This run uses the IHP SG13G2 PDK with a modified .lib file. The gates' delay, capacitance and power values were changed, so the results differ from those of the original IHP SG13G2. The other PDK files (.lef, .gds, wire RC) are unchanged.

<file path="config.mk">
export PLATFORM = ihp-sg13g2
export DESIGN_NAME = sram_burst_requester_flat
export DESIGN_NICKNAME = d
export VERILOG_FILES = /design/src/rtl/sram_pkg.sv /design/src/rtl/sram_burst_requester_if.sv /design/src/rtl/sram_req_timer.sv /design/src/rtl/sram_burst_requester.sv /design/src/flat_wrapper.sv
export SDC_FILE = /design/constraint.sdc
export NUM_CORES = 1
export LEC_CHECK = 0
export ABC_AREA = 1
export BUFFER_PORTS_ARGS = -buffer_cell sg13g2_buf_2
export CORE_ASPECT_RATIO = 1.4
export CORE_MARGIN = 20
export CORE_UTILIZATION = 30
export CTS_CLUSTER_SIZE = 5
export DETAILED_ROUTE_END_ITERATION = 12
export HOLD_SLACK_MARGIN = 0.02
export LIB_FILES = /design/modified/sg13g2_stdcell_typ_1p20V_25C.lib
export PLACE_DENSITY = 0.5
export SYNTH_ARGS = -nofsm -noshare
export SYNTH_HDL_FRONTEND = slang
export SYNTH_SLANG_ARGS = --single-unit
export TNS_END_PERCENT = 10
</file>
<file path="constraint.sdc">
create_clock -name BOARD_CLK -period 2.4 [get_ports BOARD_CLK]
set_input_delay 0.12 -clock BOARD_CLK [delete_from_list [all_inputs] [get_ports BOARD_CLK]]
set_output_delay 0.12 -clock BOARD_CLK [all_outputs]
set_load 0.01 [all_outputs]
</file>
<file path="src/rtl/sram_pkg.sv">
// Shared types for the dual-clock SRAM controller and its per-port requesters.
package sram_pkg;

  localparam int SRAM_ADDR_W = 20;
  localparam int SRAM_DATA_W = 16;

  typedef logic [SRAM_ADDR_W-1:0] sram_addr_t;
  typedef logic [SRAM_DATA_W-1:0] sram_data_t;

  typedef enum logic [2:0] {
    IDLE,
    WR_ISSUE,
    RD_ISSUE,
    RD_WAIT_LOW,
    RD_WAIT_HIGH,
    RD_HOLD,
    DONE
  } req_state_e;

  // Word addresses wrap silently at the top of the 20-bit space.
  function automatic sram_addr_t next_addr(input sram_addr_t a);
    return a + 1'b1;
  endfunction

endpackage

</file>
<file path="src/rtl/sram_burst_requester_if.sv">
// Client stream and controller-port bundle for one sram_burst_requester.
// master = requester side, slave = client plus controller port.
interface sram_burst_requester_if
  import sram_pkg::*;
#(
  parameter int LEN_W = 9
) ();

  logic             cmd_valid;
  logic             cmd_ready;
  logic             cmd_write;
  sram_addr_t       cmd_addr;
  logic [LEN_W-1:0] cmd_len;

  logic             wr_valid;
  logic             wr_ready;
  sram_data_t       wr_data;

  logic             rd_valid;
  logic             rd_ready;
  sram_data_t       rd_data;
  logic             rd_last;

  logic             done;
  logic             error;

  logic             QueueReadReq;
  logic             QueueWriteReq;
  sram_addr_t       AddressToSRAM;
  sram_data_t       DataToSRAM;
  logic             DataReady;
  sram_data_t       DataFromSRAM;

  modport master (
    input  cmd_valid, cmd_write, cmd_addr, cmd_len,
    output cmd_ready,
    input  wr_valid, wr_data,
    output wr_ready,
    output rd_valid, rd_data, rd_last,
    input  rd_ready,
    output done, error,
    output QueueReadReq, QueueWriteReq, AddressToSRAM, DataToSRAM,
    input  DataReady, DataFromSRAM
  );

  modport slave (
    output cmd_valid, cmd_write, cmd_addr, cmd_len,
    input  cmd_ready,
    output wr_valid, wr_data,
    input  wr_ready,
    input  rd_valid, rd_data, rd_last,
    output rd_ready,
    input  done, error,
    input  QueueReadReq, QueueWriteReq, AddressToSRAM, DataToSRAM,
    output DataReady, DataFromSRAM
  );

endinterface

</file>
<file path="src/rtl/sram_req_timer.sv">
// Read-return watchdog: counts cycles while enabled, flags the LIMIT-th cycle.
module sram_req_timer #(
  parameter int LIMIT = 64
) (
  input  logic clk,
  input  logic rst,
  input  logic clr,
  input  logic en,
  output logic expired
);

  localparam int CNT_W = (LIMIT > 1) ? $clog2(LIMIT) : 1;
  localparam logic [CNT_W-1:0] LAST = CNT_W'(LIMIT - 1);

  logic [CNT_W-1:0] count_q, count_d;

  assign expired = en && (count_q == LAST);

  // NOTE: every variable gets a default before any branch so no latch is inferred.
  always_comb begin
    count_d = count_q;
    if (clr) begin
      count_d = '0;
    end else if (en && (count_q != LAST)) begin
      count_d = count_q + 1'b1;
    end
  end

  // NOTE: state updates use <= so all flops see pre-edge values regardless of block order.
  always_ff @(posedge clk or posedge rst) begin
    if (rst) begin
      count_q <= '0;
    end else begin
      count_q <= count_d;
    end
  end

endmodule

</file>
<file path="src/rtl/sram_burst_requester.sv">
// Burst front end for one SRAM controller port: one write per cycle, one read outstanding.
// Optional read-return timeout with sticky error is built when SRAM_REQ_TIMEOUT_EN is defined.
module sram_burst_requester
  import sram_pkg::*;
#(
  parameter int MAX_LEN        = 256,
  parameter int TIMEOUT_CYCLES = 64
) (
  input logic                   BOARD_CLK,
  input logic                   Reset,
  sram_burst_requester_if.master bus
);

  localparam int LEN_W = $clog2(MAX_LEN + 1);
  typedef logic [LEN_W-1:0] len_t;

  if (MAX_LEN < 1 || TIMEOUT_CYCLES < 2) begin : g_bad_param
    $error("sram_burst_requester: MAX_LEN must be >= 1 and TIMEOUT_CYCLES >= 2");
  end

  req_state_e state_q, state_d;
  sram_addr_t addr_q, addr_d;
  len_t       remaining_q, remaining_d;

  logic       cmd_ready_q, cmd_ready_d;
  logic       wr_ready_q, wr_ready_d;
  logic       queue_read_req_q, queue_read_req_d;
  logic       queue_write_req_q, queue_write_req_d;
  sram_addr_t address_to_sram_q, address_to_sram_d;
  sram_data_t data_to_sram_q, data_to_sram_d;
  logic       rd_valid_q, rd_valid_d;
  sram_data_t rd_data_q, rd_data_d;
  logic       rd_last_q, rd_last_d;
  logic       done_q, done_d;
  logic       error_q, error_d;

  logic       timer_expired;

`ifdef SRAM_REQ_TIMEOUT_EN
  logic timer_en;
  logic timer_clr;

  assign timer_en  = (state_q == RD_WAIT_LOW) || (state_q == RD_WAIT_HIGH);
  assign timer_clr = (state_q == RD_ISSUE);

  sram_req_timer #(
    .LIMIT (TIMEOUT_CYCLES)
  ) u_timer (
    .clk     (BOARD_CLK),
    .rst     (Reset),
    .clr     (timer_clr),
    .en      (timer_en),
    .expired (timer_expired)
  );
`else
  assign timer_expired = 1'b0;
`endif

  always_comb begin
    state_d           = state_q;
    addr_d            = addr_q;
    remaining_d       = remaining_q;
    queue_read_req_d  = 1'b0;
    queue_write_req_d = 1'b0;
    address_to_sram_d = address_to_sram_q;
    data_to_sram_d    = data_to_sram_q;
    rd_valid_d        = rd_valid_q;
    rd_data_d         = rd_data_q;
    rd_last_d         = rd_last_q;
    done_d            = 1'b0;
    error_d           = error_q;

    unique case (state_q)
      IDLE: begin
        if (bus.cmd_valid) begin
          addr_d      = bus.cmd_addr;
          remaining_d = bus.cmd_len;
          if (bus.cmd_len == '0) begin
            state_d = DONE;
          end else if (bus.cmd_write) begin
            state_d = WR_ISSUE;
          end else begin
            state_d = RD_ISSUE;
          end
        end
      end

      WR_ISSUE: begin
        if (bus.wr_valid) begin
          queue_write_req_d = 1'b1;
          address_to_sram_d = addr_q;
          data_to_sram_d    = bus.wr_data;
          addr_d            = next_addr(addr_q);
          remaining_d       = remaining_q - 1'b1;
          if (remaining_q == len_t'(1)) begin
            state_d = DONE;
          end
        end
      end

      RD_ISSUE: begin
        queue_read_req_d  = 1'b1;
        address_to_sram_d = addr_q;
        state_d           = RD_WAIT_LOW;
      end

      // DataReady may still be high from the previous word until the controller dequeues.
      RD_WAIT_LOW: begin
        if (timer_expired) begin
          error_d = 1'b1;
          state_d = DONE;
        end else if (!bus.DataReady) begin
          state_d = RD_WAIT_HIGH;
        end
      end

      RD_WAIT_HIGH: begin
        if (bus.DataReady) begin
          rd_valid_d = 1'b1;
          rd_data_d  = bus.DataFromSRAM;
          rd_last_d  = (remaining_q == len_t'(1));
          state_d    = RD_HOLD;
        end else if (timer_expired) begin
          error_d = 1'b1;
          state_d = DONE;
        end
      end

      RD_HOLD: begin
        if (bus.rd_ready) begin
          rd_valid_d  = 1'b0;
          rd_last_d   = 1'b0;
          addr_d      = next_addr(addr_q);
          remaining_d = remaining_q - 1'b1;
          state_d     = (remaining_q == len_t'(1)) ? DONE : RD_ISSUE;
        end
      end

      DONE: begin
        done_d  = 1'b1;
        state_d = IDLE;
      end

      default: state_d = IDLE;
    endcase

    // Handshake readies are registered copies of the next state.
    cmd_ready_d = (state_d == IDLE);
    wr_ready_d  = (state_d == WR_ISSUE);
  end

  always_ff @(posedge BOARD_CLK or posedge Reset) begin
    if (Reset) begin
      state_q           <= IDLE;
      addr_q            <= '0;
      remaining_q       <= '0;
      cmd_ready_q       <= 1'b1;
      wr_ready_q        <= 1'b0;
      queue_read_req_q  <= 1'b0;
      queue_write_req_q <= 1'b0;
      address_to_sram_q <= '0;
      data_to_sram_q    <= '0;
      rd_valid_q        <= 1'b0;
      rd_data_q         <= '0;
      rd_last_q         <= 1'b0;
      done_q            <= 1'b0;
      error_q           <= 1'b0;
    end else begin
      state_q           <= state_d;
      addr_q            <= addr_d;
      remaining_q       <= remaining_d;
      cmd_ready_q       <= cmd_ready_d;
      wr_ready_q        <= wr_ready_d;
      queue_read_req_q  <= queue_read_req_d;
      queue_write_req_q <= queue_write_req_d;
      address_to_sram_q <= address_to_sram_d;
      data_to_sram_q    <= data_to_sram_d;
      rd_valid_q        <= rd_valid_d;
      rd_data_q         <= rd_data_d;
      rd_last_q         <= rd_last_d;
      done_q            <= done_d;
      error_q           <= error_d;
    end
  end

  assign bus.cmd_ready     = cmd_ready_q;
  assign bus.wr_ready      = wr_ready_q;
  assign bus.rd_valid      = rd_valid_q;
  assign bus.rd_data       = rd_data_q;
  assign bus.rd_last       = rd_last_q;
  assign bus.done          = done_q;
  assign bus.error         = error_q;
  assign bus.QueueReadReq  = queue_read_req_q;
  assign bus.QueueWriteReq = queue_write_req_q;
  assign bus.AddressToSRAM = address_to_sram_q;
  assign bus.DataToSRAM    = data_to_sram_q;

endmodule

</file>
<file path="src/flat_wrapper.sv">
// flat-port wrapper written by rule: the top's interface ports become plain ports
module sram_burst_requester_flat import sram_pkg::*;
#(
  parameter int MAX_LEN        = 256,
  parameter int TIMEOUT_CYCLES = 64
)
  (BOARD_CLK, Reset, bus_cmd_valid, bus_cmd_write, bus_cmd_addr, bus_cmd_len, bus_cmd_ready, bus_wr_valid, bus_wr_data, bus_wr_ready, bus_rd_valid, bus_rd_data, bus_rd_last, bus_rd_ready, bus_done, bus_error, bus_QueueReadReq, bus_QueueWriteReq, bus_AddressToSRAM, bus_DataToSRAM, bus_DataReady, bus_DataFromSRAM);
  sram_burst_requester_if #(.LEN_W(($clog2(MAX_LEN + 1)))) bus_i ();
  input logic BOARD_CLK;
  input logic Reset;
  input wire logic [$bits(bus_i.cmd_valid)-1:0] bus_cmd_valid;
  input wire logic [$bits(bus_i.cmd_write)-1:0] bus_cmd_write;
  input wire logic [$bits(bus_i.cmd_addr)-1:0] bus_cmd_addr;
  input wire logic [$bits(bus_i.cmd_len)-1:0] bus_cmd_len;
  output wire logic [$bits(bus_i.cmd_ready)-1:0] bus_cmd_ready;
  input wire logic [$bits(bus_i.wr_valid)-1:0] bus_wr_valid;
  input wire logic [$bits(bus_i.wr_data)-1:0] bus_wr_data;
  output wire logic [$bits(bus_i.wr_ready)-1:0] bus_wr_ready;
  output wire logic [$bits(bus_i.rd_valid)-1:0] bus_rd_valid;
  output wire logic [$bits(bus_i.rd_data)-1:0] bus_rd_data;
  output wire logic [$bits(bus_i.rd_last)-1:0] bus_rd_last;
  input wire logic [$bits(bus_i.rd_ready)-1:0] bus_rd_ready;
  output wire logic [$bits(bus_i.done)-1:0] bus_done;
  output wire logic [$bits(bus_i.error)-1:0] bus_error;
  output wire logic [$bits(bus_i.QueueReadReq)-1:0] bus_QueueReadReq;
  output wire logic [$bits(bus_i.QueueWriteReq)-1:0] bus_QueueWriteReq;
  output wire logic [$bits(bus_i.AddressToSRAM)-1:0] bus_AddressToSRAM;
  output wire logic [$bits(bus_i.DataToSRAM)-1:0] bus_DataToSRAM;
  input wire logic [$bits(bus_i.DataReady)-1:0] bus_DataReady;
  input wire logic [$bits(bus_i.DataFromSRAM)-1:0] bus_DataFromSRAM;
  assign bus_i.cmd_valid = bus_cmd_valid;
  assign bus_i.cmd_write = bus_cmd_write;
  assign bus_i.cmd_addr = bus_cmd_addr;
  assign bus_i.cmd_len = bus_cmd_len;
  assign bus_cmd_ready = bus_i.cmd_ready;
  assign bus_i.wr_valid = bus_wr_valid;
  assign bus_i.wr_data = bus_wr_data;
  assign bus_wr_ready = bus_i.wr_ready;
  assign bus_rd_valid = bus_i.rd_valid;
  assign bus_rd_data = bus_i.rd_data;
  assign bus_rd_last = bus_i.rd_last;
  assign bus_i.rd_ready = bus_rd_ready;
  assign bus_done = bus_i.done;
  assign bus_error = bus_i.error;
  assign bus_QueueReadReq = bus_i.QueueReadReq;
  assign bus_QueueWriteReq = bus_i.QueueWriteReq;
  assign bus_AddressToSRAM = bus_i.AddressToSRAM;
  assign bus_DataToSRAM = bus_i.DataToSRAM;
  assign bus_i.DataReady = bus_DataReady;
  assign bus_i.DataFromSRAM = bus_DataFromSRAM;
  sram_burst_requester #(.MAX_LEN(MAX_LEN), .TIMEOUT_CYCLES(TIMEOUT_CYCLES)) u_core (.BOARD_CLK(BOARD_CLK), .Reset(Reset), .bus(bus_i));
endmodule
</file>
<file path="ihp-sg13g2_excerpts/config.mk">
# From ihp-sg13g2/config.mk (excerpt)
# A value set with ?= is a default, which the design's own settings replace.
export DONT_USE_CELLS += \
sg13g2_lgcp_1 \
sg13g2_sighold \
sg13g2_slgcp_1 \
sg13g2_dfrbp_2
export IO_PLACER_V ?= Metal2
export IO_PLACER_H ?= Metal3
export CORE_MARGIN ?= 17.5
export PLACE_DENSITY ?= 0.65
export MIN_ROUTING_LAYER    ?= Metal2
export MAX_ROUTING_LAYER    ?= Metal5
</file>
<file path="ihp-sg13g2_excerpts/tech.lef">
# From ihp-sg13g2/lef/sg13g2_tech.lef (excerpt)
LAYER Metal2
  TYPE ROUTING ;
  DIRECTION VERTICAL ;
  PITCH 0.48 ;
  WIDTH 0.20 ;
END Metal2
LAYER Metal3
  TYPE ROUTING ;
  DIRECTION HORIZONTAL ;
  PITCH 0.42 ;
  WIDTH 0.20 ;
END Metal3
LAYER Metal4
  TYPE ROUTING ;
  DIRECTION VERTICAL ;
  PITCH 0.48 ;
  WIDTH 0.20 ;
END Metal4
LAYER Metal5
  TYPE ROUTING ;
  DIRECTION HORIZONTAL ;
  PITCH 0.42 ;
  WIDTH 0.20 ;
END Metal5
# From ihp-sg13g2/lef/sg13g2_stdcell.lef (excerpt)
SITE CoreSite
  CLASS CORE ;
  SIZE 0.48 BY 3.78 ;
END CoreSite
</file>
<file path="ihp-sg13g2_excerpts/setRC.tcl">
# From ihp-sg13g2/setRC.tcl (excerpt)
# Resistance in kohm and capacitance in pF, per um of wire. Final timing uses extracted values instead.
set_layer_rc -layer Metal2 -resistance 2.53519E-03 -capacitance 1.69121E-04
set_layer_rc -layer Metal3 -resistance 1.54329E-03 -capacitance 1.82832E-04
set_layer_rc -layer Metal4 -resistance 6.31424E-04 -capacitance 1.66454E-04
set_layer_rc -layer Metal5 -resistance 6.84051E-04 -capacitance 8.57431E-05
set_wire_rc -signal -resistance 2.07259E-03 -capacitance 1.73072E-04
set_wire_rc -clock -resistance 2.48603E-03 -capacitance 1.44812E-04
</file>
<file path="ihp-sg13g2_excerpts/modified/cells.lib">
/* modified .lib (not the original values) */
/* An excerpt, not the whole library; the values are the modified ones that the flow read. It holds,
   for a selection of cell families, the type with the most total area after synthesis (run 1). Some
   cells of the worst setup path after synthesis (run 1) are included. Delay tables are given for
   some arcs of that path, cut to the rows and columns near its slews and loads. The other tables
   are samples, cut to their first index points. Other cells, attributes and tables are omitted. */
/* /design/modified/sg13g2_stdcell_typ_1p20V_25C.lib (modified) */
library (sg13g2_stdcell_typ_1p20V_25C) {
  delay_model : table_lookup;
  capacitive_load_unit (1,pf);
  leakage_power_unit : "1pW";
  time_unit : "1ns";
  voltage_unit : "1V";
  nom_voltage : 1.2;
  power_lut_template (POWER_7x7ds1) {
    variable_1 : input_transition_time;
    variable_2 : total_output_net_capacitance;
  }
  lu_table_template (TIMING_DELAY_7x7ds1) {
    variable_1 : input_net_transition;
    variable_2 : total_output_net_capacitance;
  }
  power_lut_template (passive_POWER_7x1ds1) {
    variable_1 : input_transition_time;
  }
  cell (sg13g2_a21oi_1) {
    area : 9.072;
    cell_leakage_power : 67.5414;
    pin (Y) {
      direction : "output";
      function : "!((A1*A2)+B1)";
      max_capacitance : 0.3;
      timing () {
        related_pin : "A1";
        timing_sense : negative_unate;
        timing_type : combinational;
        cell_rise (TIMING_DELAY_7x7ds1) {
          index_1 ("0.0186, 0.0966, 0.174");
          index_2 ("0.001, 0.0234, 0.039");
          values ( \
            "0.0455029, 0.173342, 0.260674", \
            "0.0704684, 0.204827, 0.29257", \
            "0.0841345, 0.231298, 0.320158" \
          );
        }
      }
    }
    pin (A1) {
      direction : "input";
      capacitance : 0.00304406;
    }
    pin (A2) {
      direction : "input";
      capacitance : 0.00307998;
    }
    pin (B1) {
      direction : "input";
      capacitance : 0.00290707;
    }
  }
  cell (sg13g2_buf_1) {
    area : 7.2576;
    cell_leakage_power : 75.0156;
    pin (X) {
      direction : "output";
      function : "A";
      max_capacitance : 0.3;
      timing () {
        related_pin : "A";
        timing_sense : positive_unate;
        timing_type : combinational;
        cell_rise (TIMING_DELAY_7x7ds1) {
          index_1 ("0.0186, 0.0966, 0.174");
          index_2 ("0.001, 0.0234");
          values ( \
            "0.0422458, 0.0980178", \
            "0.0705282, 0.126844", \
            "0.0882198, 0.145162" \
          );
        }
      }
    }
    pin (A) {
      direction : "input";
      capacitance : 0.00282924;
    }
  }
  cell (sg13g2_dfrbpq_1) {
    area : 48.9888;
    cell_leakage_power : 377.782;
    pin (Q) {
      direction : "output";
      function : "IQ";
      max_capacitance : 0.3;
      timing () {
        related_pin : "CLK";
        timing_sense : non_unate;
        timing_type : rising_edge;
        cell_rise (TIMING_DELAY_7x7ds1) {
          index_1 ("0.0186, 0.0966, 0.174");
          index_2 ("0.001, 0.0234, 0.039");
          values ( \
            "0.207895, 0.294669, 0.35228", \
            "0.257864, 0.345404, 0.403168", \
            "0.292004, 0.379383, 0.437132" \
          );
        }
      }
    }
    pin (CLK) {
      direction : "input";
      capacitance : 0.00354519;
      internal_power () {
        rise_power (passive_POWER_7x1ds1) {
          index_1 ("0.0186, 0.0966");
          values ( \
            "0.00640714, 0.00618309" \
          );
        }
      }
    }
    pin (D) {
      direction : "input";
      capacitance : 0.00181711;
    }
    pin (RESET_B) {
      direction : "input";
      capacitance : 0.00651092;
    }
    ff (IQ,IQN) {
      clear : "RESET_B'";
      clocked_on : "CLK";
      next_state : "D";
    }
  }
  cell (sg13g2_inv_1) {
    area : 5.4432;
    cell_leakage_power : 71.1936;
    pin (Y) {
      direction : "output";
      function : "!(A)";
      max_capacitance : 0.3;
      timing () {
        related_pin : "A";
        timing_sense : negative_unate;
        timing_type : combinational;
        cell_fall (TIMING_DELAY_7x7ds1) {
          index_1 ("0.0186, 0.0966");
          index_2 ("0.001, 0.0234, 0.039");
          values ( \
            "0.0172989, 0.0627689, 0.092749", \
            "0.0345253, 0.102529, 0.135269" \
          );
        }
      }
      internal_power () {
        related_pin : "A";
        rise_power (POWER_7x7ds1) {
          index_1 ("0.0186, 0.0966");
          index_2 ("0.001, 0.0234, 0.039");
          values ( \
            "0.000804736, 0.00103484, 0.00103168", \
            "0.000804498, 0.000906751, 0.00094738" \
          );
        }
      }
    }
    pin (A) {
      direction : "input";
      capacitance : 0.00341227;
    }
  }
  cell (sg13g2_mux2_1) {
    area : 18.144;
    cell_leakage_power : 184.754;
    pin (X) {
      direction : "output";
      function : "(!S*A0)+(S*A1)";
      max_capacitance : 0.3;
      timing () {
        related_pin : "A0";
        timing_sense : positive_unate;
        timing_type : combinational;
        cell_rise (TIMING_DELAY_7x7ds1) {
          index_1 ("0.0186, 0.0966");
          index_2 ("0.001, 0.0234");
          values ( \
            "0.099536, 0.188509", \
            "0.144279, 0.233672" \
          );
        }
      }
      internal_power () {
        related_pin : "S";
        rise_power (POWER_7x7ds1) {
          index_1 ("0.0186, 0.0966, 0.174");
          index_2 ("0.001, 0.0234, 0.039");
          values ( \
            "0.0087137, 0.00907908, 0.00910548", \
            "0.00862601, 0.00897286, 0.00902892", \
            "0.00859606, 0.00887494, 0.00893408" \
          );
        }
      }
    }
    pin (A0) {
      direction : "input";
      capacitance : 0.00264152;
    }
    pin (A1) {
      direction : "input";
      capacitance : 0.00274038;
    }
    pin (S) {
      direction : "input";
      capacitance : 0.00479779;
    }
  }
  cell (sg13g2_nand2_1) {
    area : 7.2576;
    cell_leakage_power : 73.9335;
    pin (Y) {
      direction : "output";
      function : "!(A*B)";
      max_capacitance : 0.3;
    }
    pin (A) {
      direction : "input";
      capacitance : 0.00369399;
    }
    pin (B) {
      direction : "input";
      capacitance : 0.00381199;
    }
  }
  cell (sg13g2_nand3_1) {
    area : 9.072;
    pin (Y) {
      direction : "output";
      function : "!(A*B*C)";
      max_capacitance : 0.3;
      timing () {
        related_pin : "A";
        timing_sense : negative_unate;
        timing_type : combinational;
        cell_fall (TIMING_DELAY_7x7ds1) {
          index_1 ("0.0966, 0.174");
          index_2 ("0.001, 0.0234");
          values ( \
            "0.070809, 0.221423", \
            "0.0873459, 0.257376" \
          );
        }
      }
    }
    pin (A) {
      direction : "input";
      capacitance : 0.00368611;
    }
    pin (B) {
      direction : "input";
      capacitance : 0.00385215;
    }
    pin (C) {
      direction : "input";
      capacitance : 0.00381334;
    }
  }
  cell (sg13g2_nor2_1) {
    area : 7.2576;
    cell_leakage_power : 77.1189;
    pin (Y) {
      direction : "output";
      function : "!(A+B)";
      max_capacitance : 0.3;
    }
    pin (A) {
      direction : "input";
      capacitance : 0.00395288;
    }
    pin (B) {
      direction : "input";
      capacitance : 0.00379478;
    }
  }
  cell (sg13g2_nor2b_1) {
    area : 9.072;
    pin (Y) {
      direction : "output";
      function : "!(A+!B_N)";
      max_capacitance : 0.3;
      timing () {
        related_pin : "A";
        timing_sense : negative_unate;
        timing_type : combinational;
        cell_rise (TIMING_DELAY_7x7ds1) {
          index_1 ("0.0186, 0.0966");
          index_2 ("0.001, 0.0234");
          values ( \
            "0.0254318, 0.121023", \
            "0.041943, 0.146419" \
          );
        }
      }
    }
    pin (A) {
      direction : "input";
      capacitance : 0.00380052;
    }
    pin (B_N) {
      direction : "input";
      capacitance : 0.00294571;
    }
  }
  cell (sg13g2_nor3_1) {
    area : 9.072;
    pin (Y) {
      direction : "output";
      function : "!(A+B+C)";
      max_capacitance : 0.3;
      timing () {
        related_pin : "B";
        timing_sense : negative_unate;
        timing_type : combinational;
        cell_rise (TIMING_DELAY_7x7ds1) {
          index_1 ("0.0186, 0.0966");
          index_2 ("0.001, 0.0234");
          values ( \
            "0.0513567, 0.194519", \
            "0.0694677, 0.215204" \
          );
        }
      }
    }
    pin (A) {
      direction : "input";
      capacitance : 0.00391427;
    }
    pin (B) {
      direction : "input";
      capacitance : 0.00392894;
    }
    pin (C) {
      direction : "input";
      capacitance : 0.00376839;
    }
  }
  cell (sg13g2_nor4_1) {
    area : 10.8864;
    pin (Y) {
      direction : "output";
      function : "!(A+B+C+D)";
      max_capacitance : 0.3;
      timing () {
        related_pin : "D";
        timing_sense : negative_unate;
        timing_type : combinational;
        cell_rise (TIMING_DELAY_7x7ds1) {
          index_1 ("0.0186, 0.0966, 0.174");
          index_2 ("0.001, 0.0234");
          values ( \
            "0.0513233, 0.245292", \
            "0.0689331, 0.263635", \
            "0.0826106, 0.283149" \
          );
        }
      }
    }
    pin (A) {
      direction : "input";
      capacitance : 0.00388277;
    }
    pin (B) {
      direction : "input";
      capacitance : 0.0039039;
    }
    pin (C) {
      direction : "input";
      capacitance : 0.00386403;
    }
    pin (D) {
      direction : "input";
      capacitance : 0.00368237;
    }
  }
  cell (sg13g2_nor4_2) {
    area : 21.7728;
    pin (Y) {
      direction : "output";
      function : "!(A+B+C+D)";
      max_capacitance : 0.6;
      timing () {
        related_pin : "D";
        timing_sense : negative_unate;
        timing_type : combinational;
        cell_rise (TIMING_DELAY_7x7ds1) {
          index_1 ("0.0186, 0.0966, 0.174, 0.3294");
          index_2 ("0.001, 0.0468, 0.078");
          values ( \
            "0.0448314, 0.244738, 0.37773", \
            "0.0623068, 0.263182, 0.396688", \
            "0.0751752, 0.282842, 0.416218", \
            "0.0931745, 0.324281, 0.458449" \
          );
        }
      }
    }
    pin (A) {
      direction : "input";
      capacitance : 0.00748654;
    }
    pin (B) {
      direction : "input";
      capacitance : 0.00743231;
    }
    pin (C) {
      direction : "input";
      capacitance : 0.00737368;
    }
    pin (D) {
      direction : "input";
      capacitance : 0.00719416;
    }
  }
  cell (sg13g2_o21ai_1) {
    area : 9.072;
    cell_leakage_power : 131.706;
    pin (Y) {
      direction : "output";
      function : "!((A1+A2)*B1)";
      max_capacitance : 0.3;
      timing () {
        related_pin : "A1";
        timing_sense : negative_unate;
        timing_type : combinational;
        cell_rise (TIMING_DELAY_7x7ds1) {
          index_1 ("0.0186, 0.0966, 0.174");
          index_2 ("0.001, 0.0234");
          values ( \
            "0.0601573, 0.201264", \
            "0.0858135, 0.230429", \
            "0.102496, 0.255389" \
          );
        }
      }
    }
    pin (A1) {
      direction : "input";
      capacitance : 0.00320297;
    }
    pin (A2) {
      direction : "input";
      capacitance : 0.00317357;
    }
    pin (B1) {
      direction : "input";
      capacitance : 0.00304915;
    }
  }
  cell (sg13g2_tielo) {
    area : 7.2576;
    cell_leakage_power : 44.543;
    pin (L_LO) {
      direction : "output";
      function : "0";
    }
  }
  cell (sg13g2_xnor2_1) {
    area : 14.5152;
    cell_leakage_power : 204.505;
    pin (Y) {
      direction : "output";
      function : "!(A^B)";
      max_capacitance : 0.3;
      timing () {
        related_pin : "A";
        timing_sense : non_unate;
        timing_type : combinational;
        cell_rise (TIMING_DELAY_7x7ds1) {
          index_1 ("0.0186, 0.0966");
          index_2 ("0.001, 0.0234");
          values ( \
            "0.0435169, 0.149132", \
            "0.0655502, 0.174866" \
          );
        }
      }
    }
    pin (A) {
      direction : "input";
      capacitance : 0.00764563;
    }
    pin (B) {
      direction : "input";
      capacitance : 0.0069201;
    }
  }
}
</file>
# results with the modified .lib
# The excerpt's cells in the synthesized netlist (run 1)
[synth_cell_usage] lib_cell="dfrbpq_1" n=91 total_area_um2=4458.0
[synth_cell_usage] lib_cell="mux2_1" n=37 total_area_um2=671.3
[synth_cell_usage] lib_cell="inv_1" n=80 total_area_um2=435.5
[synth_cell_usage] lib_cell="a21oi_1" n=46 total_area_um2=417.3
[synth_cell_usage] lib_cell="nor2_1" n=54 total_area_um2=391.9
[synth_cell_usage] lib_cell="o21ai_1" n=24 total_area_um2=217.7
[synth_cell_usage] lib_cell="nor2b_1" n=14 total_area_um2=127.0
[synth_cell_usage] lib_cell="buf_1" n=15 total_area_um2=108.9
[synth_cell_usage] lib_cell="nor3_1" n=11 total_area_um2=99.8
[synth_cell_usage] lib_cell="xnor2_1" n=5 total_area_um2=72.6
[synth_cell_usage] lib_cell="nand2_1" n=9 total_area_um2=65.3
[synth_cell_usage] lib_cell="nor4_2" n=3 total_area_um2=65.3
[synth_cell_usage] lib_cell="nor4_1" n=4 total_area_um2=43.5
[synth_cell_usage] lib_cell="nand3_1" n=4 total_area_um2=36.3
[synth_cell_usage] lib_cell="tielo" n=1 total_area_um2=7.3
[synth_cell_usage] lib_cell="types not in the excerpt (12)" n=41 total_area_um2=482.3
[synth_cell_usage] lib_cell="all cells" n=439 total_area_um2=7699.9

# Cell delays on the worst setup path before layout (run 1)
# Ideal clock, no wire load.
[synth_launch] path_kind="reg-to-reg" launch_clk_at_ns=0.0000
[synth_path_arcs] lib_cell="dfrbpq_1" arc="CLK -> Q" edges="rise -> rise" input_transition_ns=0.0000 load_cap_pF=0.0204 cell_delay_ns=0.2712
[synth_path_arcs] lib_cell="nand2_2" arc="A -> Y" edges="rise -> fall" input_transition_ns=0.1221 load_cap_pF=0.0100 cell_delay_ns=0.0795
[synth_path_arcs] lib_cell="nor4_2" arc="D -> Y" edges="fall -> rise" input_transition_ns=0.0602 load_cap_pF=0.0101 cell_delay_ns=0.0940
[synth_path_arcs] lib_cell="nand3_1" arc="A -> Y" edges="rise -> fall" input_transition_ns=0.1069 load_cap_pF=0.0166 cell_delay_ns=0.1797
[synth_path_arcs] lib_cell="nor4_2" arc="D -> Y" edges="fall -> rise" input_transition_ns=0.1684 load_cap_pF=0.0110 cell_delay_ns=0.1193
[synth_path_arcs] lib_cell="nand3_1" arc="A -> Y" edges="rise -> fall" input_transition_ns=0.1210 load_cap_pF=0.0209 cell_delay_ns=0.2152
[synth_path_arcs] lib_cell="nor4_2" arc="D -> Y" edges="fall -> rise" input_transition_ns=0.2030 load_cap_pF=0.0214 cell_delay_ns=0.1730
[synth_path_arcs] lib_cell="nand2_2" arc="A -> Y" edges="rise -> fall" input_transition_ns=0.1822 load_cap_pF=0.0176 cell_delay_ns=0.1169
[synth_path_arcs] lib_cell="nor4_1" arc="D -> Y" edges="fall -> rise" input_transition_ns=0.0909 load_cap_pF=0.0039 cell_delay_ns=0.0928
[synth_path_arcs] lib_cell="nor2b_1" arc="A -> Y" edges="rise -> fall" input_transition_ns=0.0967 load_cap_pF=0.0039 cell_delay_ns=0.0383
[synth_path_arcs] lib_cell="nor3_1" arc="B -> Y" edges="fall -> rise" input_transition_ns=0.0251 load_cap_pF=0.0039 cell_delay_ns=0.0714
[synth_path_arcs] lib_cell="nor2b_1" arc="A -> Y" edges="rise -> fall" input_transition_ns=0.0643 load_cap_pF=0.0037 cell_delay_ns=0.0305
[synth_path_arcs] lib_cell="nor2b_1" arc="A -> Y" edges="fall -> rise" input_transition_ns=0.0202 load_cap_pF=0.0035 cell_delay_ns=0.0363
[synth_path_arcs] lib_cell="inv_1" arc="A -> Y" edges="rise -> fall" input_transition_ns=0.0344 load_cap_pF=0.0018 cell_delay_ns=0.0226
[synth_capture] t_arrival_ns=1.5407 required_ns=2.2464 slack_ns=0.7058

# results with the modified .lib
==> results of run 1 <==
cells by family (layout without fill, tap and decap cells):
logic type | after synthesis | after routing | share of synthesized area
AOI/OAI and AO/OA | 97 | 97 | 0.125
xor gates and xnor gates | 6 | 6 | 0.0113
buffers and inverters | 99 | 269 | 0.0756
DFF | 91 | 91 | 0.579
muxes | 38 | 38 | 0.0898
other | 1 | 1 | 0.000943
and+or+nand+nor | 107 | 107 | 0.119
final cells by class:
class                           instances  share of cell area
Clock buffer                           17              0.0766
Clock inverter                          5             0.00278
Inverter                               82              0.0460
Multi-Input combinational cell        248               0.271
Sequential cell                        91               0.456
Tie cell                                1            0.000742
Timing Repair Buffer                  165               0.147
power groups by stage:
stage | logic [µW] | clock network [µW] | registers (µW)
after floorplan | 1110 | 0 | 2130
after global placement | 1870 | 0 | 2090
after detailed placement | 1890 | 0 | 2100
after CTS | 1900 | 1290 | 2100
after global routing | 2120 | 1350 | 2160
final | 1850 | 1270 | 2090
layout by cell type, fill, tap and decap left out, types with 2 or more instances in the layout:
cell type and n:
buf_2 127, dfrbpq_1 91, inv_1 85, nor2_1 54
a21oi_1 46, mux2_1 37, buf_1 37, o21ai_1 24
a21o_1 17, buf_16 16, nor2b_1 14, nor3_1 11
a22oi_1 10, nand2_1 9, xnor2_1 5, nand3_1 4
nor4_1 4, nor4_2 3, nand4_1 2, inv_2 2
nand2_2 2, nand2b_1 2
registers in the layout (all words and copies together), names as in the netlist:
| signal | flops |
|---|---|
| u_core.addr_q | 20 |
| u_core.bus.AddressToSRAM | 20 |
| u_core.bus.DataToSRAM | 16 |
| u_core.bus.QueueReadReq | 1 |
| u_core.bus.QueueWriteReq | 1 |
| u_core.bus.cmd_ready | 1 |
| u_core.bus.done | 1 |
| u_core.bus.rd_data | 16 |
| u_core.bus.rd_last | 1 |
| u_core.bus.rd_valid | 1 |
| u_core.bus.wr_ready | 1 |
| u_core.remaining_q | 9 |
| u_core.state_q | 3 |
routing by layer:
layer / track usage / wire length, µm / vias up
Metal4: 0 / 143 / 0
Metal3: 0.0974 / 8140 / 40
Metal2: 0.142 / 8710 / 1584
Metal5: 0 / 0 / -
Metal1: - / - / 1838
through the flow:
step                      hold slack, ns  power, µW  instances  area, µm²  utilization
after floorplan                    0.249       3240        439       7700            -
final                             0.0522       5210        609       9780        0.392
after detailed placement           0.331       3990        586       8990        0.360
after global placement             0.326       3970        586       8990        0.360
after global routing              0.0361       5630        609       9780        0.392
after CTS                         0.0354       5290        609       9780        0.392
worst min path at each step:
stage / slack, ns / start / to
final: 0.05 / bus_cmd_addr[7] / u_core.addr_q[7]
after global routing: 0.04 / bus_wr_data[8] / u_core.bus.DataToSRAM[8]
after CTS: 0.04 / bus_wr_data[8] / u_core.bus.DataToSRAM[8]
after detailed placement: 0.33 / bus_cmd_addr[4] / u_core.addr_q[4]
after global placement: 0.33 / bus_cmd_addr[4] / u_core.addr_q[4]
after floorplan: 0.25 / bus_cmd_addr[4] / u_core.addr_q[4]
worst min-delay path, delay by kind of cell:
kind            cells  cell delay, ns
compound gates      2            0.10
buf+inv             1            0.05
repair_timing:
action	CTS	global route
endpoints found under the hold margin	1	0
gates resized for setup	0	0
hold buffers	1	0
==> flow_summary.toml, run 1 <==
[status]
status = "finished, violations left"
violations = "fanout limit"

[pwr]
p_int_uw = 3160
pwr_density_cell_nw_per_um2 = 533
power_frac_seq = 0.402
ir_worst_vdd_mv = 7.85
power_frac_clock = 0.243
p_leak_uw = 0.771
p_sw_frac = 0.393
power_frac_comb = 0.355
p_switching_uw = 2050

[synth]
yosys.area.top_type_share = 0.579
ys_ff_latch = 91
synth_area_um2 = 7700
synth_common_cells = "dfrbpq_1, inv_1, nor2_1, a21oi_1, mux2_1"
ys_warn_count = 1
yosys.area.top_type = "dfrbpq_1"
synthCells = 439
ys_seq_area_frac = 0.579
netlist_top_cells_area = "dfrbpq_1, mux2_1, inv_1, a21oi_1, nor2_1"
ys_types = 27
synthesis.nets = 507
synth_ff_type = "dfrbpq_1"
yosys.cell_count.top_type = "dfrbpq_1"
synth.avg_cell_area_um2 = 17.5

[drt]
postRouteAntennaNets = 0
firstDrtPassIters = 4
drc_errors = 0
drt-initial-drc-count = 121
routedWlPerCell_um = 27.9
wirelength_um = 17000
vias = 3462
viasPerCell = 5.68

[clock_tree]
clock-sinks = 91
cts_buffers = 17
cts_buffer_depth = 2
clkTransAtPathRegs_ns = 0.03
cts_tree = "done"
post-cts-setup-buffer-count = 0
root_buffer = "buf_8"
h-tree-depth = 4
clock_latency_ns = 0.28

[critical_path]
cp_num_buf_inv = 1
startpoint = "u_core.addr_q[0]"
worstRegToRegCells = 13
critPathKind = "flip-flop to flip-flop"
endpoint = "u_core.addr_q[19]"
crit_required_ns = 2.53
cp_max_fo = 5
cpPeakStageDelay_ns = 0.31
r2r_slack_ns = 0.42
cp_cell_sequence = "nand2_2, nor4_2, nand3_1, nor4_2, nand3_1, nor4_2, nand2_2, nor4_1, nor2b_1, nor3_1, nor2b_1, nor2b_1, inv_1"
slowest_stage = "dfrbpq_1"
end_kind = "flip-flop"
timing.rr.end = "u_core.addr_q[19]"
startpoint_type = "flip-flop"
path_depth = 13
arrival_ns = 2.11
r2r_start = "u_core.addr_q[0]"
crit_family = "simple AND/OR/NAND/NOR gates"

[timing]
relSlewSlack = 0.855
fin_crit_ns = 1.98
timing.final.crit_share = 0.827
drv_fanout = 1
hold_viol_final = 0
worstMarginPinSlew_ns = 0.363
tns_ns = 0
maxSlewViolCount = 0
setup_viol = 0
clock_skew_ns = 0.0105
rsz0062_at_grt = "false"
setup_slack_ns = 0.415
fmax_mhz = 504

[place]
place_ws_ns = 0.488
gp_congestion = 0.559
io_buffers = 126
hpwl_um = 13800

[layout]
nets = 674
seq_area_um2 = 4460
diodes = 0
drive_gt1_frac = 0.251
nFillCells = 1592
syn2layout_area_growth_pct = 27.0
multi_input_area_um2 = 2650

[grt]
groute.usage.overall = 0.0586
grt_pass1_wl_um = 26100
grt_pass1_vias = 3778
grt_overflow = 0
antenna_found_initial = 0
grt_start_max_net_pins = 17

[job]
maxCapViolCount = 0

[die]
fp.coreArea_um2 = 25000
io_pins = 128
die_h_um = 230
initial_core_util = 0.308
row_count = 49
taps = 0
dieArea_um2 = 40300
die_w_um = 175

[worst_hold_path]
min_path_cells = 3
min_path_type = "input pin to flip-flop"
Note: power is estimated with default switching activity, not from simulation.
==> run 2: changes to the inputs <==
- ABC_AREA: 1 -> 0
- PLACE_DENSITY: 0.5 -> 0.48
- clock period: 2.4 -> 1.9 ns (I/O delays scaled with it)
# results with the modified .lib
==> flow_summary.toml, run 2 <==
[drt]
postRouteAntennaNets = 0
drc_errors = 0
routedWlPerCell_um = 30.6
drt-initial-drc-count = 137
firstDrtPassIters = 4
wirelength_um = 17600
viasPerCell = 6.10
vias = 3522

[pwr]
p_int_uw = 4100
p_switching_uw = 2460
p_leak_uw = 0.785
pwr_density_cell_nw_per_um2 = 660
p_sw_frac = 0.375
ir_worst_vdd_mv = 26.0
power_frac_seq = 0.406
power_frac_comb = 0.351
power_frac_clock = 0.243

[grt]
grt_pass1_wl_um = 26400
groute.usage.overall = 0.0581
grt_pass1_vias = 3843
grt_overflow = 0
antenna_found_initial = 0
grt_start_max_net_pins = 17

[layout]
final_common_cell = "buf_2"
drive_gt1_frac = 0.270
nets = 642
nFillCells = 1563
diodes = 0
multi_input_area_um2 = 3010
layout_common_cells = "buf_2, dfrbpq_1, mux2_1, buf_1, o21ai_1"
seq_area_um2 = 4460
fin_area_um2 = 9940
syn2layout_area_growth_pct = 26.5

[timing]
clock_skew_ns = 0.0113
hold_viol_final = 0
maxSlewViolCount = 0
timing.final.crit_share = 0.825
drv_fanout = 1
rsz0062_at_grt = "false"
setup_viol = 0
fmax_mhz = 638
tns_ns = 0
worstMarginPinSlew_ns = 0.342
fin_crit_ns = 1.57
relSlewSlack = 0.864

[status]
violations = "fanout limit"
status = "finished, violations left"

[critical_path]
slowest_stage = "dfrbpq_1"
critPathKind = "flip-flop to flip-flop"
crit_family = "simple AND/OR/NAND/NOR gates"
crit_required_ns = 2.00
end_kind = "flip-flop"
cpPeakStageDelay_ns = 0.33
cp_cell_sequence = "nand2b_1, nor2_2, nand2_2, inv_2, nor2_1, buf_2, mux2_1"
startpoint_type = "flip-flop"
cp_num_buf_inv = 2
cp_max_fo = 8
arrival_ns = 1.67

[synth]
synth.avg_cell_area_um2 = 19.6
ys_types = 35
ys_seq_area_frac = 0.567
ys_ff_latch = 91
ys_warn_count = 1
synth_area_um2 = 7860
netlist_top_cells_area = "dfrbpq_1, mux2_1, o21ai_1, a21oi_1, nor2_1"
synthesis.nets = 469
yosys.area.top_type_share = 0.567
synth_ff_type = "dfrbpq_1"
synth_common_cells = "dfrbpq_1, mux2_1, o21ai_1, nor2_1, a21oi_1"
yosys.cell_count.top_type = "dfrbpq_1"
synthCells = 401
yosys.area.top_type = "dfrbpq_1"

[clock_tree]
clock_latency_ns = 0.28
clock-sinks = 91
ctsResizeCount = 0
post-cts-setup-buffer-count = 0
h-tree-depth = 4
cts_tree = "done"
cts_buffer_depth = 2
clkTransAtPathRegs_ns = 0.03
root_buffer = "buf_8"
cts_buffers = 17

[die]
io_pins = 128
initial_core_util = 0.311
dieArea_um2 = 40900
fp.coreArea_um2 = 25200
die_w_um = 177
taps = 0
row_count = 49
die_h_um = 231

[place]
postPlaceCellArea_um2 = 9050
gp_congestion = 0.559
io_buffers = 126
hpwl_um = 14000

[job]
maxCapViolCount = 0

[worst_hold_path]
min_path_type = "input pin to flip-flop"
-- run 2: cell count changes after synthesis, moves of 11 or more --
cell	delta
inv_1	-65
nor2_1	-25
o21ai_1	+13
a21oi_1	-22
nand3_1	+14
nand2_1	+11
mux2_1	+16
-- run 2: cell type report --
cell class,instances,share of cell area
clock inverters,5,0.00274
flip-flops and latches,91,0.448
clock buffers,17,0.0754
repair buffers,179,0.161
inverters,16,0.00913
tie cells,1,0.000730
multi-input cells,268,0.303
-- run 2: cells by family after synthesis --
group                  after synthesis  share of synthesized area
other                                1                   0.000924
AOI/OAI and AO/OA                   83                      0.104
and+or+nand+nor                    130                      0.152
muxes                               55                      0.127
buffers and inverters               41                     0.0483
DFF                                 91                      0.567
-- run 2: per-layer routing --
| metal | routed length (µm) | global-route usage | vias up |
|---|---|---|---|
| Metal1 | - | - | 1838 |
| Metal2 | 8320 | 0.129 | 1638 |
| Metal3 | 9140 | 0.105 | 46 |
| Metal4 | 174 | 0 | 0 |
| Metal5 | 0 | 0 | - |
-- run 2: what timing repair did --
| action | CTS | global route |
|---|---|---|
| hold endpoints to repair | 6 | 1 |
| setup endpoints to repair | 0 | 0 |
| hold buffers | 6 | 1 |
-- run 2: final timing paths --
| path | slack (ns) | startpoint | to | cells past startpoint |
|---|---|---|---|---|
| max | 0.33 | u_core.state_q[1] | u_core.bus.AddressToSRAM[3] | 7 |
| min | 0.04 | bus_cmd_write | u_core.bus.wr_ready | 3 |
| max reg2reg | 0.33 | u_core.state_q[1] | u_core.bus.AddressToSRAM[3] | 7 |
| min reg2reg | 0.38 | u_core.bus.rd_last | u_core.bus.rd_last | 2 |
| max in group asynchronous | 1.25 | Reset | u_core.bus.DataToSRAM[12] | 4 |
| min in group asynchronous | 0.09 | Reset | u_core.bus.AddressToSRAM[15] | 2 |
-- run 2: power groups by stage --
| stage | clock (µW) | sequential (µW) | combinational (µW) |
|---|---|---|---|
| floorplan | 0 | 2680 | 1460 |
| global placement | 0 | 2670 | 2310 |
| detailed placement | 0 | 2680 | 2330 |
| CTS | 1630 | 2680 | 2350 |
| global route | 1710 | 2760 | 2590 |
| finish | 1600 | 2660 | 2310 |
-- run 2: metrics by stage --
step / total power, µW / setup slack [ns] / utilization / hold slack, ns / cells
floorplan: 4140 / 0.590 / - / 0.204 / 401
global placement: 4980 / 0.363 / 0.358 / 0.286 / 548
detailed placement: 5010 / 0.294 / 0.358 / 0.281 / 548
CTS: 6660 / 0.294 / 0.393 / 0.0233 / 576
global route: 7050 / 0.208 / 0.394 / 0.0202 / 577
finish: 6570 / 0.333 / 0.394 / 0.0393 / 577
-- run 2: worst min-delay path: stages --
cell	delay [ns]
buf_2	0.06
nand3_1	0.06
nand2_1	0.05
==> run 3: changes to the inputs <==
- clock period: 1.9 -> 1.56 ns (I/O delays scaled with it)
# results with the modified .lib
==> flow_summary.toml, run 3 (synthesized netlist as in run 2, its figures left out) <==
[timing]
drv_fanout = 1
worstMarginPinSlew_ns = 0.351
rsz0062_at_grt = "false"
clock_skew_ns = 0.00557
timing.final.crit_share = 0.909
setup_viol = 0
tns_ns = 0
fmax_mhz = 705
fin_crit_ns = 1.42
relSlewSlack = 0.860
hold_viol_final = 0
maxSlewViolCount = 0

[layout]
fin_area_um2 = 10300
nFillCells = 1558
stdcell_count = 604
syn2layout_area_growth_pct = 31.0
final_common_cell = "buf_2"
layout_common_cells = "buf_2, dfrbpq_1, mux2_1, buf_1, o21ai_1"
drive_gt1_frac = 0.272
nets = 669
diodes = 0

[place]
hpwl_um = 14200
io_buffers = 126
postPlaceCellArea_um2 = 9160
placed_cells = 560
gp_congestion = 0.559

[drt]
postRouteAntennaNets = 0
routedWlPerCell_um = 29.5
drc_errors = 0
drt-initial-drc-count = 99
firstDrtPassIters = 4
viasPerCell = 5.94
vias = 3586
wirelength_um = 17800

[clock_tree]
clkTransAtPathRegs_ns = 0.03
h-tree-depth = 4
cts_buffer_depth = 2
clock-sinks = 91
root_buffer = "buf_8"
ctsResizeCount = 0
clock_latency_ns = 0.27
cts_buffers = 17
cts_tree = "done"

[grt]
grt_pass1_wl_um = 26400
grt_start_max_net_pins = 17
groute.usage.overall = 0.0581
grt_overflow = 0
grt_pass1_vias = 3726
antenna_found_initial = 0

[die]
die_h_um = 231
die_w_um = 177
initial_core_util = 0.311
io_pins = 128
taps = 0
row_count = 49
fp.coreArea_um2 = 25200
dieArea_um2 = 40900

[pwr]
power_frac_clock = 0.242
power_frac_seq = 0.399
p_leak_uw = 0.770
power_frac_comb = 0.359
ir_worst_vdd_mv = 3.31
p_int_uw = 5030
pwr_density_cell_nw_per_um2 = 781
p_switching_uw = 3010
p_sw_frac = 0.374
power_uw = 8040

[critical_path]
slowest_stage = "dfrbpq_1"
r2r_slack_ns = 0.14
cp_num_buf_inv = 1
timing.rr.end = "u_core.addr_q[2]"
critPathKind = "flip-flop to flip-flop"
r2r_start = "u_core.state_q[2]"
worstRegToRegCells = 5
end_kind = "flip-flop"
crit_required_ns = 1.66
cp_max_fo = 7
crit_family = "compound AO/OA/AOI/OAI gates"
startpoint_type = "flip-flop"
cp_cell_sequence = "mux2_1, a22oi_1, buf_1, a21oi_1, o21ai_1"
arrival_ns = 1.51
cpPeakStageDelay_ns = 0.32

[job]
maxCapViolCount = 0

[status]
violations = "fanout limit"
status = "finished, violations left"

[worst_hold_path]
hold_path_end = "u_core.remaining_q[1]"
min_path_cells = 3
min_path_type = "input pin to flip-flop"
min_from = "bus_cmd_len[1]"
-- run 3: cell types whose count changed in the layout (fill, tap and decap cells not counted) --
| cell | previous run | this run |
|---|---|---|
| buf_2 | 129 | 136 |
| buf_1 | 43 | 47 |
| dlygate4sd3_1 | 7 | 22 |
| buf_4 | 0 | 1 |
-- run 3: worst max path at each step --
stage	startpoint	end	slack, ns	cells past startpoint
2_1_floorplan	Reset	u_core.addr_q[0]	0.27	1
3_3_place_gp	u_core.state_q[2]	u_core.remaining_q[8]	0.12	5
3_5_place_dp	u_core.state_q[1]	u_core.bus.AddressToSRAM[6]	0.13	7
4_1_cts	u_core.state_q[2]	u_core.addr_q[2]	0.11	5
5_1_grt	u_core.state_q[2]	u_core.addr_q[2]	0.006	5
6_report	u_core.state_q[2]	u_core.addr_q[2]	0.14	5
-- run 3: worst min-delay path: stages --
cell     delay (ns)
buf_2          0.06
a21oi_1        0.07
o21ai_1        0.05
-- run 3: power groups by stage --
stage / registers (µW) / clock network (µW) / logic (µW)
floorplan: 3260 / 0 / 1780
global placement: 3240 / 0 / 2890
detailed placement: 3240 / 0 / 2900
CTS: 3230 / 2000 / 2930
global route: 3320 / 2080 / 3220
finish: 3210 / 1950 / 2890
-- run 3: layer usage --
metal	GRT usage	up-vias	routed length, µm
Metal1	-	1897	-
Metal2	0.133	1643	8500
Metal3	0.102	46	9070
Metal4	0	0	223
Metal5	0	-	0
-- run 3: cell type report --
| class | instances | area (µm²) | area share |
|---|---|---|---|
| sequential | 91 | 4460 | 0.433 |
| clock inverter | 5 | 27.2 | 0.00264 |
| multi-input combinational | 268 | 3010 | 0.293 |
| timing repair buffer | 206 | 1950 | 0.189 |
| inverter | 16 | 90.7 | 0.00881 |
| clock buffer | 17 | 749 | 0.0728 |
| tie | 1 | 7.26 | 0.000705 |
-- run 3: through the flow --
step | hold WS, ns | setup WS, ns | util
floorplan | 0.187 | 0.267 | -
global placement | 0.260 | 0.119 | 0.363
detailed placement | 0.252 | 0.128 | 0.363
CTS | 0.0201 | 0.109 | 0.406
global route | 0.0226 | 0.00556 | 0.408
finish | 0.0241 | 0.142 | 0.408
-- run 3: repair_timing --
action	CTS	global route
hold buffers	19	3
setup buffers	0	0
setup endpoints to repair	0	1
hold endpoints to repair	19	3
